### src/rtl/hpdcache_flush_line_serializer.sv
// Buffers one flushed cache line and streams it to the memory write-data channel as MEM_DATA_W beats.
// Optional HPDCACHE_FLUSH_SER_SKIP_CLEAN_BEATS_EN: skip beats whose byte-enables are all zero.
module hpdcache_flush_line_serializer #(
    parameter int unsigned LINE_W     = 512,
    parameter int unsigned MEM_DATA_W = 64,
    parameter int unsigned ID_W       = 4
) (
    input  logic                    clk_i,
    input  logic                    rst_ni,
    input  logic                    line_valid_i,
    output logic                    line_ready_o,
    input  logic [LINE_W-1:0]       line_data_i,
    input  logic [LINE_W/8-1:0]     line_be_i,
    input  logic [ID_W-1:0]         line_id_i,
    output logic                    beat_valid_o,
    input  logic                    beat_ready_i,
    output logic [MEM_DATA_W-1:0]   beat_data_o,
    output logic [MEM_DATA_W/8-1:0] beat_be_o,
    output logic [ID_W-1:0]         beat_id_o,
    output logic                    beat_last_o,
    output logic                    busy_o
);

    localparam int unsigned BEATS     = LINE_W / MEM_DATA_W;
    localparam int unsigned BEAT_BE_W = MEM_DATA_W / 8;
    localparam int unsigned PTR_W     = (BEATS > 1) ? $clog2(BEATS) : 1;

    typedef enum logic {
        IDLE,
        SEND
    } state_t;

    state_t                                 state_q;
    logic [BEATS-1:0][MEM_DATA_W-1:0]       data_q;
    logic [BEATS-1:0][BEAT_BE_W-1:0]        be_q;
    logic [ID_W-1:0]                        id_q;
    logic [PTR_W-1:0]                       ptr_q;

    logic                                   line_fire;
    logic                                   beat_fire;
    logic                                   last_c;
    logic [PTR_W-1:0]                       first_ptr_c;
    logic [PTR_W-1:0]                       next_ptr_c;

`ifdef HPDCACHE_FLUSH_SER_SKIP_CLEAN_BEATS_EN
    logic [BEATS-1:0]                       mask_q;
    logic [BEATS-1:0]                       line_mask_c;
    logic [BEATS-1:0][BEAT_BE_W-1:0]        line_be_2d;
    logic                                   has_next_c;

    assign line_be_2d = line_be_i;

    // Descending scans leave the lowest qualifying index; an empty line falls back to beat 0.
    always_comb begin
        line_mask_c = '0;
        for (int unsigned b = 0; b < BEATS; b++) begin
            line_mask_c[b] = |line_be_2d[b];
        end
        first_ptr_c = '0;
        for (int unsigned b = BEATS; b > 0; b--) begin
            if (line_mask_c[b-1]) first_ptr_c = PTR_W'(b-1);
        end
        next_ptr_c = ptr_q;
        has_next_c = 1'b0;
        for (int unsigned b = BEATS; b > 0; b--) begin
            if (mask_q[b-1] && (PTR_W'(b-1) > ptr_q)) begin
                next_ptr_c = PTR_W'(b-1);
                has_next_c = 1'b1;
            end
        end
    end

    assign last_c = ~has_next_c;
`else
    assign first_ptr_c = '0;
    assign next_ptr_c  = ptr_q + PTR_W'(1);
    assign last_c      = (ptr_q == PTR_W'(BEATS-1));
`endif

    assign beat_valid_o = (state_q == SEND);
    assign busy_o       = (state_q == SEND);
    assign beat_data_o  = data_q[ptr_q];
    assign beat_be_o    = be_q[ptr_q];
    assign beat_id_o    = id_q;
    assign beat_last_o  = beat_valid_o & last_c;

    assign beat_fire    = beat_valid_o & beat_ready_i;
    assign line_ready_o = (state_q == IDLE) | (beat_fire & beat_last_o);
    assign line_fire    = line_valid_i & line_ready_o;

    always_ff @(posedge clk_i or negedge rst_ni) begin
        if (!rst_ni) begin
            state_q <= IDLE;
            data_q  <= '0;
            be_q    <= '0;
            id_q    <= '0;
            ptr_q   <= '0;
`ifdef HPDCACHE_FLUSH_SER_SKIP_CLEAN_BEATS_EN
            mask_q  <= '0;
`endif
        end else begin
            // A line can only fire in SEND together with the last beat, so it takes priority.
            if (line_fire) begin
                state_q <= SEND;
                data_q  <= line_data_i;
                be_q    <= line_be_i;
                id_q    <= line_id_i;
                ptr_q   <= first_ptr_c;
`ifdef HPDCACHE_FLUSH_SER_SKIP_CLEAN_BEATS_EN
                mask_q  <= line_mask_c;
`endif
            end else if (beat_fire) begin
                if (last_c) begin
                    state_q <= IDLE;
                end else begin
                    ptr_q <= next_ptr_c;
                end
            end
        end
    end

endmodule

### config.mk
export PLATFORM = ihp-sg13g2
export DESIGN_NAME = hpdcache_flush_line_serializer
export DESIGN_NICKNAME = d
export VERILOG_FILES = /design/src/rtl/hpdcache_flush_line_serializer.sv
export SDC_FILE = /design/constraint.sdc
export NUM_CORES = 1
export LEC_CHECK = 0
export ABC_AREA = 1
export BUFFER_PORTS_ARGS = -buffer_cell sg13g2_buf_2
export CORE_ASPECT_RATIO = 0.8
export CORE_MARGIN = 20
export CORE_UTILIZATION = 30
export DETAILED_ROUTE_END_ITERATION = 7
export PLACE_DENSITY = 0.63
export SYNTH_ARGS = -nofsm -noshare
export SYNTH_HDL_FRONTEND = slang
export SYNTH_SLANG_ARGS = --single-unit
### constraint.sdc
create_clock -name clk_i -period 1.16 [get_ports clk_i]
set_input_delay 0.116 -clock clk_i [delete_from_list [all_inputs] [get_ports clk_i]]
set_output_delay 0.116 -clock clk_i [all_outputs]
set_load 0.1 [all_outputs]
# [Word level (Yosys, flattened, before mapping)]
# Cells that the tools add are included.
[totals] regBits=584 inputBits=584 output_inout_bits=80 wordCells=43
[classes] add_sub_neg=1 magnitude_cmp=1 eq_ne=2 muxes=10 bitwise_logic=6 n_reduce_logical=4
[op_table] cell="$bmux W64 S3" count=1
[op_table] cell="$mux W64" count=1
[op_table] cell="$bmux W8 S3" count=1
[op_table] cell="$mux W3" count=3
[op_table] cell="$mux W8" count=1
[op_table] cell="$and A1 B1 Y1" count=4
[op_table] cell="$lt A3 B4 Y1 const B" count=1
[op_table] cell="$reduce_and A2 Y1" count=2
[op_table] cell="$reduce_bool A2 Y1" count=2
[op_table] cell="$add A3 B1 Y3 const B" count=1
[op_table] cell="$eq A3 B3 Y1 const B" count=1
[op_table] cell="$mux W1" count=3
[op_table] cell="$ne A2 B2 Y1 const B" count=1
[op_table] cell="$not A1 Y1" count=1
[op_table] cell="$or A1 B1 Y1" count=1

# [Longest topological paths before layout]
# Gate-level depths: netlist of the first run.
[depth] word_depth=7 ltp_mapped=14 ltp_nobuf=7

# [Least setup slack after synthesis of the first run]
# No wires, ideal clock.
[synth_timing] kind="flip-flop to output port" startpoint="reg ptr_q[1]" endpoint="out beat_data_o[21]" t_arrival_ns=1.461 required_ns=1.044 setup_slack_ns=-0.417 stages_incl_launch_ff=12 n_path_buf=5 cell_sequence="dfrbpq_1 -> buf_8 -> inv_1 -> buf_4 -> nor2_1 -> buf_2 -> buf_4 -> buf_2 -> nand2_1 -> o21ai_1 -> nor3_1 -> nor2_1"
[synth_between] elab_chain_len=2
[synth_rtl] item="start: declaration" line="37" source="logic [PTR_W-1:0] ptr_q;"
[synth_rtl] item="start signal: assignment" line="108" source="ptr_q <= first_ptr_c;"
[synth_rtl] item="start signal: assignment" line="116" source="ptr_q <= next_ptr_c;"
[synth_rtl] item="$bmux W64 S3" line="82" source="assign beat_data_o = data_q[ptr_q];"
[synth_rtl] item="$mux W64 (not written as such)" line="82"
[synth_rtl] item="end: declaration" line="17" source="output logic [MEM_DATA_W-1:0] beat_data_o,"
# Every way passes these cells. The select of a mux whose other input is x is not followed.

# [Worst setup path after layout of the first run]
[layout_timing] startpoint="reg ptr_q[1]" endpoint="out beat_data_o[34]"
# The elaborated chain is that of the path after synthesis.

==> run summary, run 1 <==
Initial Utilization - 0.3051
Synth area leader - dfrbpq_1
max-fanout violation count - 1
Core Area - 0.1778 mm2
cells after synthesis - 3721
Die Ht - 420.3 um
DR pass1 iterations - 5
share of layout cells above drive strength 1 - 0.3518
fin crit share - 1.426
count of unique library cells instantiated by Yosys - 19
crit path kind - reg -> out
Slew headroom - 0.8889
die area - 0.2167 mm2
sum of negative setup slack - -206.22 ns
Peak VDD IR - 45.52 mV
largest net degree at the start of global routing - 17
initial antenna violation count - 0
Final Hold Viols - 0
number of global-route vias before repair - 34310
later-pin clock latency in the skew report - 0.37 ns
PnR Total Power - 127.4 mW
DRC - 0
Yosys warning count - 1
CP Launch Type - flop
Vias - 34060
Max Fclk - 604.5 MHz
worst setup margin - -0.4942 ns
Rows - 99
ys flop type - dfrbpq_1
DR vias/cell - 6.000
fillers - 9102
Max clock buf depth - 3
critical path peak fanout - 8
Slew Viols, Final - 0
Routability Congestion - 0.6011
number of nets with antenna violations after routing - 0
Detailed Place HPWL - 142.7 mm
Synth area leaders - dfrbpq_1, nand2_1, nand3_1
htree depth - 4
Static Leak - 6439 nW
pre-CTS setup slack - -0.5099 ns
# diodes - 0
area grow syn2layout - 71.73%
mean area per synthesized cell - 14.58 um2
Routed WL - 205.2 mm
failing checks - max-fanout violations, negative setup slack
GRT overflow - 0
FF-to-FF setup slack - -0.46 ns
CTS root buf - buf_16
Hold WS - 0.1077 ns
Min Clock Period, post-route - 1.654 ns
CP Capture Type - output port
most frequent cell after synthesis - nand2_1
IO buf count - 663
die width - 515.4 um
area share of the largest cell type after synthesis - 0.5274
io pins - 664
n_taps - 0
Synth Register Bits - 584
Layout Skew - 0.02677 ns
Max Cap Viol - 0
nets - 6256
CTS tree - built
total power per unit cell area - 1368 mW/mm2
Required @ worst endpoint - 1.04 ns
clk sinks - 584
worst slew pin tran - 0.2787 ns
# setup viols final - 662
RSZ-0062 raised after global routing - yes
Initial DRC Count - 2085
clk slew on worst S/H paths - 0.03 ns
CP Data Arrival Time - 1.54 ns
wire length per cell - 36.15 um
first-pass GRT wire length - 280.7 mm
CTS buffer count - 90
Seq/Total Area, Yosys - 0.5274
Mapped Area - 0.05425 mm2
synth cell count leaders - nand2_1, nand3_1, dfrbpq_1, nor2_1, o21ai_1
Hold WC Path Type - in -> reg
Mapped Nets - 4305
GRT Total Usage - 0.1143
status - finished, violations left
## cell type report
class                   instances  area [um2]  share of cell area
clock buffers                  97        4400             0.04723
inverters                     135       783.8            0.008414
multi-input cells            2707       24240              0.2602
flip-flops and latches        584       28620              0.3072
repair buffers               2154       35120              0.3770
## sequential cells by signal (all words and copies together), names as in the netlist
| name | count |
|---|---|
| ptr_q | 3 |
| data_q | 512 |
| beat_valid_o | 1 |
| beat_id_o | 4 |
| be_q | 64 |
## metrics by stage
stage	instance area, um2	utilization	cells
2_1_floorplan	55780	-	3721
3_3_place_gp	70300	0.3953	4880
3_5_place_dp	70500	0.3964	4907
4_1_cts	87850	0.4940	5616
5_1_grt	93160	0.5239	5677
6_report	93160	0.5239	5677
## worst max-delay path, stage by stage, from the launching register on
cell and delay (ns):
dfrbpq_2 0.20, buf_8 0.09, inv_8 0.02, buf_1 0.07, buf_8 0.08, buf_8 0.09, buf_8 0.09, o21ai_1 0.07
o21ai_1 0.14, nor2b_1 0.07, nor2_2 0.14, buf_16 0.13
## path summary, 6_finish.rpt
kind,cells past startpoint,from,endpoint
worst min register to register,2,be_q[57],be_q[57]
worst max register to register,14,ptr_q[1],data_q[159]
worst max-delay path,11,ptr_q[1],beat_data_o[34]
min in group asynchronous,3,rst_ni,data_q[173]
worst min-delay path,5,beat_ready_i,ptr_q[0]
max in group asynchronous,7,rst_ni,data_q[482]
## what timing repair did
| action | in CTS | in global routing |
|---|---|---|
| hold endpoints to repair | 571 | 6 |
| pin swaps | 167 | 158 |
| resized for setup | 395 | 611 |
| hold buffers | 571 | 6 |
| setup buffers | 48 | 85 |
| setup endpoints to repair | 662 | 658 |
## kinds of logic after synthesis
kind of cell	count (synthesis)	synth area share
compound gates	212	0.03545
flops	584	0.5274
simple gates	2495	0.3653
buf+inv	430	0.07188
## routing by layer
layer,vias to the layer above,wire [um],track usage
Metal1,16400,-,-
Metal2,16310,101000,0.2613
Metal5,-,323,0
Metal4,26,10920,0.008529
Metal3,1329,92970,0.1940
## power by group
group	total, mW	internal (mW)	switching, mW
Sequential	43.8	40.0	3.80
Clock	18.7	12.1	6.51
Combinational	64.9	32.5	32.4
## layout by cell type, fill, tap and decap left out, types with 68 or more instances in the layout
cell	n
nor2_1	167
buf_1	331
nand3_1	665
buf_4	82
o21ai_1	139
buf_8	198
nor2_2	104
dlygate4sd3_1	577
buf_16	336
nor3_1	68
inv_1	131
nand2_2	452
buf_2	727
dfrbpq_1	580
nand2_1	881
(Power assumes the default switching activity.)
==> inputs of run 2 (changes only) <==
--- a/config.mk
+++ b/config.mk
@@ -7,11 +7,10 @@
 export LEC_CHECK = 0
 export ABC_AREA = 1
 export BUFFER_PORTS_ARGS = -buffer_cell sg13g2_buf_2
-export CORE_ASPECT_RATIO = 0.8
 export CORE_MARGIN = 20
 export CORE_UTILIZATION = 30
 export DETAILED_ROUTE_END_ITERATION = 7
-export PLACE_DENSITY = 0.63
+export PLACE_DENSITY = 0.49
 export SYNTH_ARGS = -nofsm -noshare
 export SYNTH_HDL_FRONTEND = slang
 export SYNTH_SLANG_ARGS = --single-unit
==> constraint.sdc (replaced) <==
create_clock -name clk_i -period 1.16 [get_ports clk_i]
set_input_delay 0.116 -clock clk_i [delete_from_list [all_inputs] [get_ports clk_i]]
set_output_delay 0.116 -clock clk_i [all_outputs]
set_load 0.01 [all_outputs]
==> run 2 against run 1 <==
The flow still finishes with violations (max-fanout violations, negative setup slack). Die area about the same. Routed wire length fell by 12%. Critical path depth shrank 3. Largest power group is now sequential cells.
==> run summary, run 2 (synthesis results as in run 1) <==
Routability Congestion - 0.5659 (-5.9%)
CP Capture Type - output port
largest net degree at the start of global routing - 17 (unchanged)
first-pass GRT wire length - 258.3 mm (-8.0%)
Max Fclk - 656.3 MHz (+8.6%)
Slew Viols, Final - 0 (unchanged)
Static Leak - 6453 nW (+0.22%)
DRC - 0 (unchanged)
Net Sw Frac - 0.2893 (-0.04573)
sum of negative setup slack - -186.68 ns (+19.54 ns)
Core Area - 0.1782 mm2 (+0.23%)
htree depth - 4 (unchanged)
Crit path top cell by count - buf_2
CTS root buf - buf_16
Hold WC Path Type - in -> reg
Largest Register - data_q
clk sinks - 584 (unchanged)
Flop pwr share - 0.412 (+0.068)
GRT Total Usage - 0.1051 (-0.009185)
nets - 6220 (-0.58%)
worst setup margin - -0.3636 ns (+0.1305 ns)
Worst path top cell family by delay - buffers and inverters
critical path peak fanout - 8 (unchanged)
status - finished, violations left
hold path depth - 4 (-1)
FF-to-FF setup slack - -0.34 ns (+0.12 ns)
Max clock buf depth - 3 (unchanged)
critical path's slowest cell - dfrbpq_1
clk slew on worst S/H paths - 0.03 ns (about the same)
total power per unit cell area - 1184 mW/mm2 (-13%)
# setup viols final - 655 (-1.1%)
crit path kind - reg -> out
CP Launch Point - ptr_q[2]
combinational share of power - 0.412 (-0.097)
fin crit share - 1.313 (-0.1125)
Crit path depth - 8 (-3)
leading cell type in the layout, fill and taps excluded - nand2_1
r2r startpoint - ptr_q[0]
Max Cap Viol - 0 (unchanged)
Vias - 31430 (-7.7%)
CTS tree - built
pre-CTS setup slack - -0.4295 ns (+0.08042 ns)
Rows - 111 (+12%)
Layout Skew - 0.02215 ns (-0.004615 ns)
Detailed Place HPWL - 137.9 mm (-3.4%)
P_int - 75.32 mW (-11%)
Required @ worst endpoint - 1.04 ns (about the same)
max-fanout violation count - 1 (unchanged)
n_taps - 0 (unchanged)
wire length per cell - 32.11 um (-11%)
area grow syn2layout - 64.96%
DR pass1 iterations - 6 (+1)
# diodes - 0 (unchanged)
CP peak stage delay - 0.18 ns (-0.02 ns)
worst slew pin tran - 0.2591 ns (-0.01958 ns)
R2R cell count - 13 (-1)
DR vias/cell - 5.572 (-7.1%)
Initial DRC Count - 1519 (-27%)
critical path endpoint - beat_data_o[19]
GRT overflow - 0 (unchanged)
Final Hold Viols - 0 (unchanged)
Initial Utilization - 0.3044 (-0.0006987)
number of instances in the placed design - 4902 (-0.10%)
Peak VDD IR - 73.32 mV (+61%)
Buf/Inv on CP - 5 (-2)
Die Ht - 465.2 um (+11%)
switching power - 30.66 mW (-28%)
Slew headroom - 0.8967 (+0.007808)
RSZ-0062 raised after global routing - yes
number of global-route vias before repair - 32930 (-4.0%)
die area - 0.2164 mm2 (about the same)
Min Clock Period, post-route - 1.524 ns (-0.1305 ns)
later-pin clock latency in the skew report - 0.36 ns (about the same)
share of layout cells above drive strength 1 - 0.3467 (-0.005023)
CP Data Arrival Time - 1.41 ns (-0.13 ns)
Util after Layout - 0.5021 (-0.02180)
Clock power frac - 0.176 (+0.030)
crit-path cells - buf_2, buf_8, buf_4, buf_2, o21ai_1, nor3_2, nor2_2, buf_2
io pins - 664 (unchanged)
reg2reg end - data_q[15]
CP Launch Type - flop
Hold WS - 0.08983 ns (-0.01784 ns)
Finished Layout Cells - 5641 (-0.63%)
die width - 465.2 um (-9.7%)
max reg flops - 512 (unchanged)
Routed WL - 181.1 mm (-12%)
commonest cells after routing, fill and taps aside - nand2_1, buf_2, nand3_1, dfrbpq_1, dlygate4sd3_1
failing checks - max-fanout violations, negative setup slack
initial antenna violation count - 0 (unchanged)
number of nets with antenna violations after routing - 0 (unchanged)
IO buf count - 663 (unchanged)
CTS buffer count - 90 (unchanged)
[run 2: cell count changes in the layout (fill, tap and decap cells not counted), sizes merged]
cell / delta
buf: -37
dlygate4sd3: +1
[run 2: routing by layer]
layer,global-route usage,wire (um),vias to the layer above
Metal1,-,-,16340
Metal2,0.2564,95500,14460
Metal3,0.1696,80420,633
Metal4,0.002663,5193,0
Metal5,0,0,-
[run 2: how the worst min path moves through the flow]
stage | from | endpoint
after floorplan | rst_ni | be_q[0]
after global placement | data_q[405] | data_q[405]
after detailed placement | data_q[221] | data_q[221]
after CTS | line_data_i[129] | data_q[129]
after global routing | beat_ready_i | ptr_q[0]
final | line_data_i[102] | data_q[102]
[run 2: repair_timing]
action,4_1_cts,5_1_grt
setup buffers,49,37
pin swaps,79,100
hold endpoints to repair,569,9
resized for setup,464,646
hold buffers,569,9
endpoints found under the setup margin,652,658
[run 2: layout make-up]
type,instances,area [um2]
Fill cell,9976,88750
Timing Repair Buffer,2118,31460
Sequential cell,584,28610
Multi-Input combinational cell,2707,24260
Clock buffer,97,4400
Inverter,135,756.6
[run 2: worst min-delay path: stages]
cell and delay (ns):
buf_2 0.06, nand3_1 0.06, buf_4 0.10, nand2_1 0.05
[run 2: power by group through the flow]
| stage | Clock (mW) | Combinational, mW | Sequential [mW] |
|---|---|---|---|
| detailed placement | 0 | 31.9 | 43.4 |
| global route | 19.5 | 47.4 | 44.3 |
| floorplan | 0 | 16.5 | 42.2 |
| finish | 18.6 | 43.7 | 43.7 |
| CTS | 18.8 | 38.9 | 43.4 |
| global placement | 0 | 31.8 | 43.4 |
[run 2: metrics by stage]
stage / cell area [um2] / total power [mW]
2_1_floorplan: 54320 / 58.71
3_3_place_gp: 67040 / 75.19
3_5_place_dp: 67100 / 75.38
4_1_cts: 84860 / 101.0
5_1_grt: 89490 / 111.2
6_report: 89490 / 106.0
==> inputs of run 3 (changes only) <==
--- a/config.mk
+++ b/config.mk
@@ -7,6 +7,7 @@
 export LEC_CHECK = 0
 export ABC_AREA = 1
 export BUFFER_PORTS_ARGS = -buffer_cell sg13g2_buf_2
+export CORE_ASPECT_RATIO = 0.9
 export CORE_MARGIN = 20
 export CORE_UTILIZATION = 30
 export DETAILED_ROUTE_END_ITERATION = 7
==> run 3 against run 2 <==
The flow still finishes with violations (max-fanout violations, negative setup slack). Power is 3.7% lower. Register-to-register slack worse by 0.04 ns. Flip-flop and latch count unchanged. First-iteration DRC count is 7.4% lower. Cell count increased by 0.30%. Die area is essentially flat. Clock skew shrank 0.017 ns. Clock power barely moved. Sequential share of layout area grew 1.4 points. Critical path type unchanged. Critical endpoint is now beat_data_o[48].
==> run summary, run 3 (synthesis results as in run 1) <==
total power per unit cell area - 1192 mW/mm2 (+0.66%)
share of layout cells above drive strength 1 - 0.2757 (-0.07103)
wire length per cell - 32.22 um (+0.35%)
Initial DRC Count - 1406 (-7.4%)
DR vias/cell - 5.602 (+0.53%)
# diodes - 0 (unchanged)
worst setup margin - -0.4147 ns (-0.05105 ns)
n_taps - 0 (unchanged)
Rows - 106 (-4.5%)
fin area - 0.08561 mm2 (-4.3%)
Final Hold Viols - 0 (unchanged)
Layout Skew - 0.004944 ns (-0.01721 ns)
DRC - 0 (unchanged)
clk sinks - 584 (unchanged)
reg2reg end - data_q[1]
IO buf count - 663 (unchanged)
Core Area - 0.1794 mm2 (+0.67%)
Vias - 31700 (+0.84%)
die area - 0.2165 mm2 (about the same)
Max Cap Viol - 0 (unchanged)
Hold WC Path Type - in -> reg
R2R cell count - 15 (+2)
Slew headroom - 0.9004 (+0.003714)
largest net degree at the start of global routing - 17 (unchanged)
Required @ worst endpoint - 1.04 ns (about the same)
Largest Register - data_q
r2r startpoint - ptr_q[0]
Max Fclk - 635.0 MHz (-3.2%)
post-place instance area - 0.06725 mm2 (+0.23%)
status - finished, violations left
CP Data Arrival Time - 1.46 ns (+0.05 ns)
GRT Total Usage - 0.1050 (about the same)
CTS root buf - buf_16
Slew Viols, Final - 0 (unchanged)
Hold WS - 0.09009 ns (+0.0002652 ns)
Min Clock Period, post-route - 1.575 ns (+0.05105 ns)
Detailed Place HPWL - 139.4 mm (+1.1%)
# setup viols final - 655 (unchanged)
area grow syn2layout - 57.81%
Initial Utilization - 0.3023 (-0.002040)
io pins - 664 (unchanged)
FF-to-FF setup slack - -0.38 ns (-0.04 ns)
commonest cells after routing, fill and taps aside - nand2_1, buf_2, nand3_1, dfrbpq_1, dlygate4sd3_1
nets - 6237 (+0.27%)
clk slew on worst S/H paths - 0.03 ns (about the same)
number of global-route vias before repair - 33180 (+0.75%)
number of nets with antenna violations after routing - 0 (unchanged)
max-fanout violation count - 1 (unchanged)
CTS tree - built
crit path kind - reg -> out
Max clock buf depth - 3 (unchanged)
failing checks - max-fanout violations, negative setup slack
hold path depth - 4 (unchanged)
CP Launch Type - flop
critical path peak fanout - 8 (unchanged)
first-pass GRT wire length - 258.4 mm (about the same)
later-pin clock latency in the skew report - 0.35 ns (about the same)
worst slew pin tran - 0.2498 ns (-0.009313 ns)
Die Ht - 443.4 um (-4.7%)
CP Capture Type - output port
Routed WL - 182.3 mm (+0.66%)
HP Start - line_data_i[192]
RSZ-0062 raised after global routing - yes
leading cell type in the layout, fill and taps excluded - nand2_1
CTS buffer count - 90 (unchanged)
initial antenna violation count - 0 (unchanged)
Routability Congestion - 0.5695 (+0.64%)
die width - 488.2 um (+4.9%)
max reg flops - 512 (unchanged)
Static Leak - 6684 nW (+3.6%)
hold endpoint - data_q[192]
GRT overflow - 0 (unchanged)
Peak VDD IR - 67.81 mV (-7.5%)
htree depth - 4 (unchanged)
Util after Layout - 0.4771 (-0.02497)
DR pass1 iterations - 5 (-1)
fin crit share - 1.357 (+0.04401)
sum of negative setup slack - -180.79 ns (+5.894 ns)
## run 3: where the power goes
group / internal (mW) / switching [mW]
Clock: 12.1 / 6.42
Combinational: 20.5 / 19.8
Sequential: 40.0 / 3.14
## run 3: critical path: stages (launching register included)
cell and delay, ns:
dfrbpq_2 0.21, buf_2 0.10, nand2_2 0.08, buf_4 0.10, buf_16 0.09, buf_8 0.09
buf_4 0.10, nor2b_2 0.06, nor3_1 0.05, nor2_1 0.11, buf_2 0.12
## run 3: worst max-delay path by stage
| stage | to | depth (start not counted) | from | slack [ns] |
|---|---|---|---|---|
| floorplan | be_q[6] | 14 | ptr_q[1] | -0.009 |
| global placement | data_q[342] | 10 | ptr_q[0] | -0.29 |
| CTS | beat_data_o[62] | 10 | ptr_q[0] | -0.49 |
| detailed placement | data_q[241] | 11 | ptr_q[0] | -0.38 |
| global route | beat_data_o[48] | 10 | ptr_q[0] | -0.57 |
| finish | beat_data_o[48] | 10 | ptr_q[1] | -0.41 |
## run 3: routing by layer
layer	up-vias	wire length [um]	GRT usage	part of all wire
Metal2	14790	92310	0.2426	0.51
Metal1	16340	-	-	-
Metal3	561	85330	0.1802	0.47
Metal5	-	0	0	0
Metal4	2	4651	0.002755	0.026
## run 3: area by class of cell
class,count,area (um2)
Sequential cell,584,28610
Timing Repair Buffer,2135,29000
Inverter,135,753.0
Fill cell,10270,93830
Multi-Input combinational cell,2707,22840
Clock buffer,97,4400
## run 3: stage by stage
step	cells	power (mW)	setup slack [ns]
after global routing	5658	107.3	-0.5664
after CTS	5610	98.06	-0.4876
after floorplan	3721	58.71	-0.008746
after detailed placement	4928	75.42	-0.3809
final	5658	102.1	-0.4147
after global placement	4908	75.21	-0.2851
## run 3: repair_timing
| action | in CTS | in global routing |
|---|---|---|
| pin swaps | 30 | 88 |
| gates resized for setup | 241 | 303 |
| hold endpoints to repair | 576 | 1 |
| hold buffers | 576 | 1 |
| endpoints found under the setup margin | 646 | 655 |
| setup buffers | 10 | 49 |
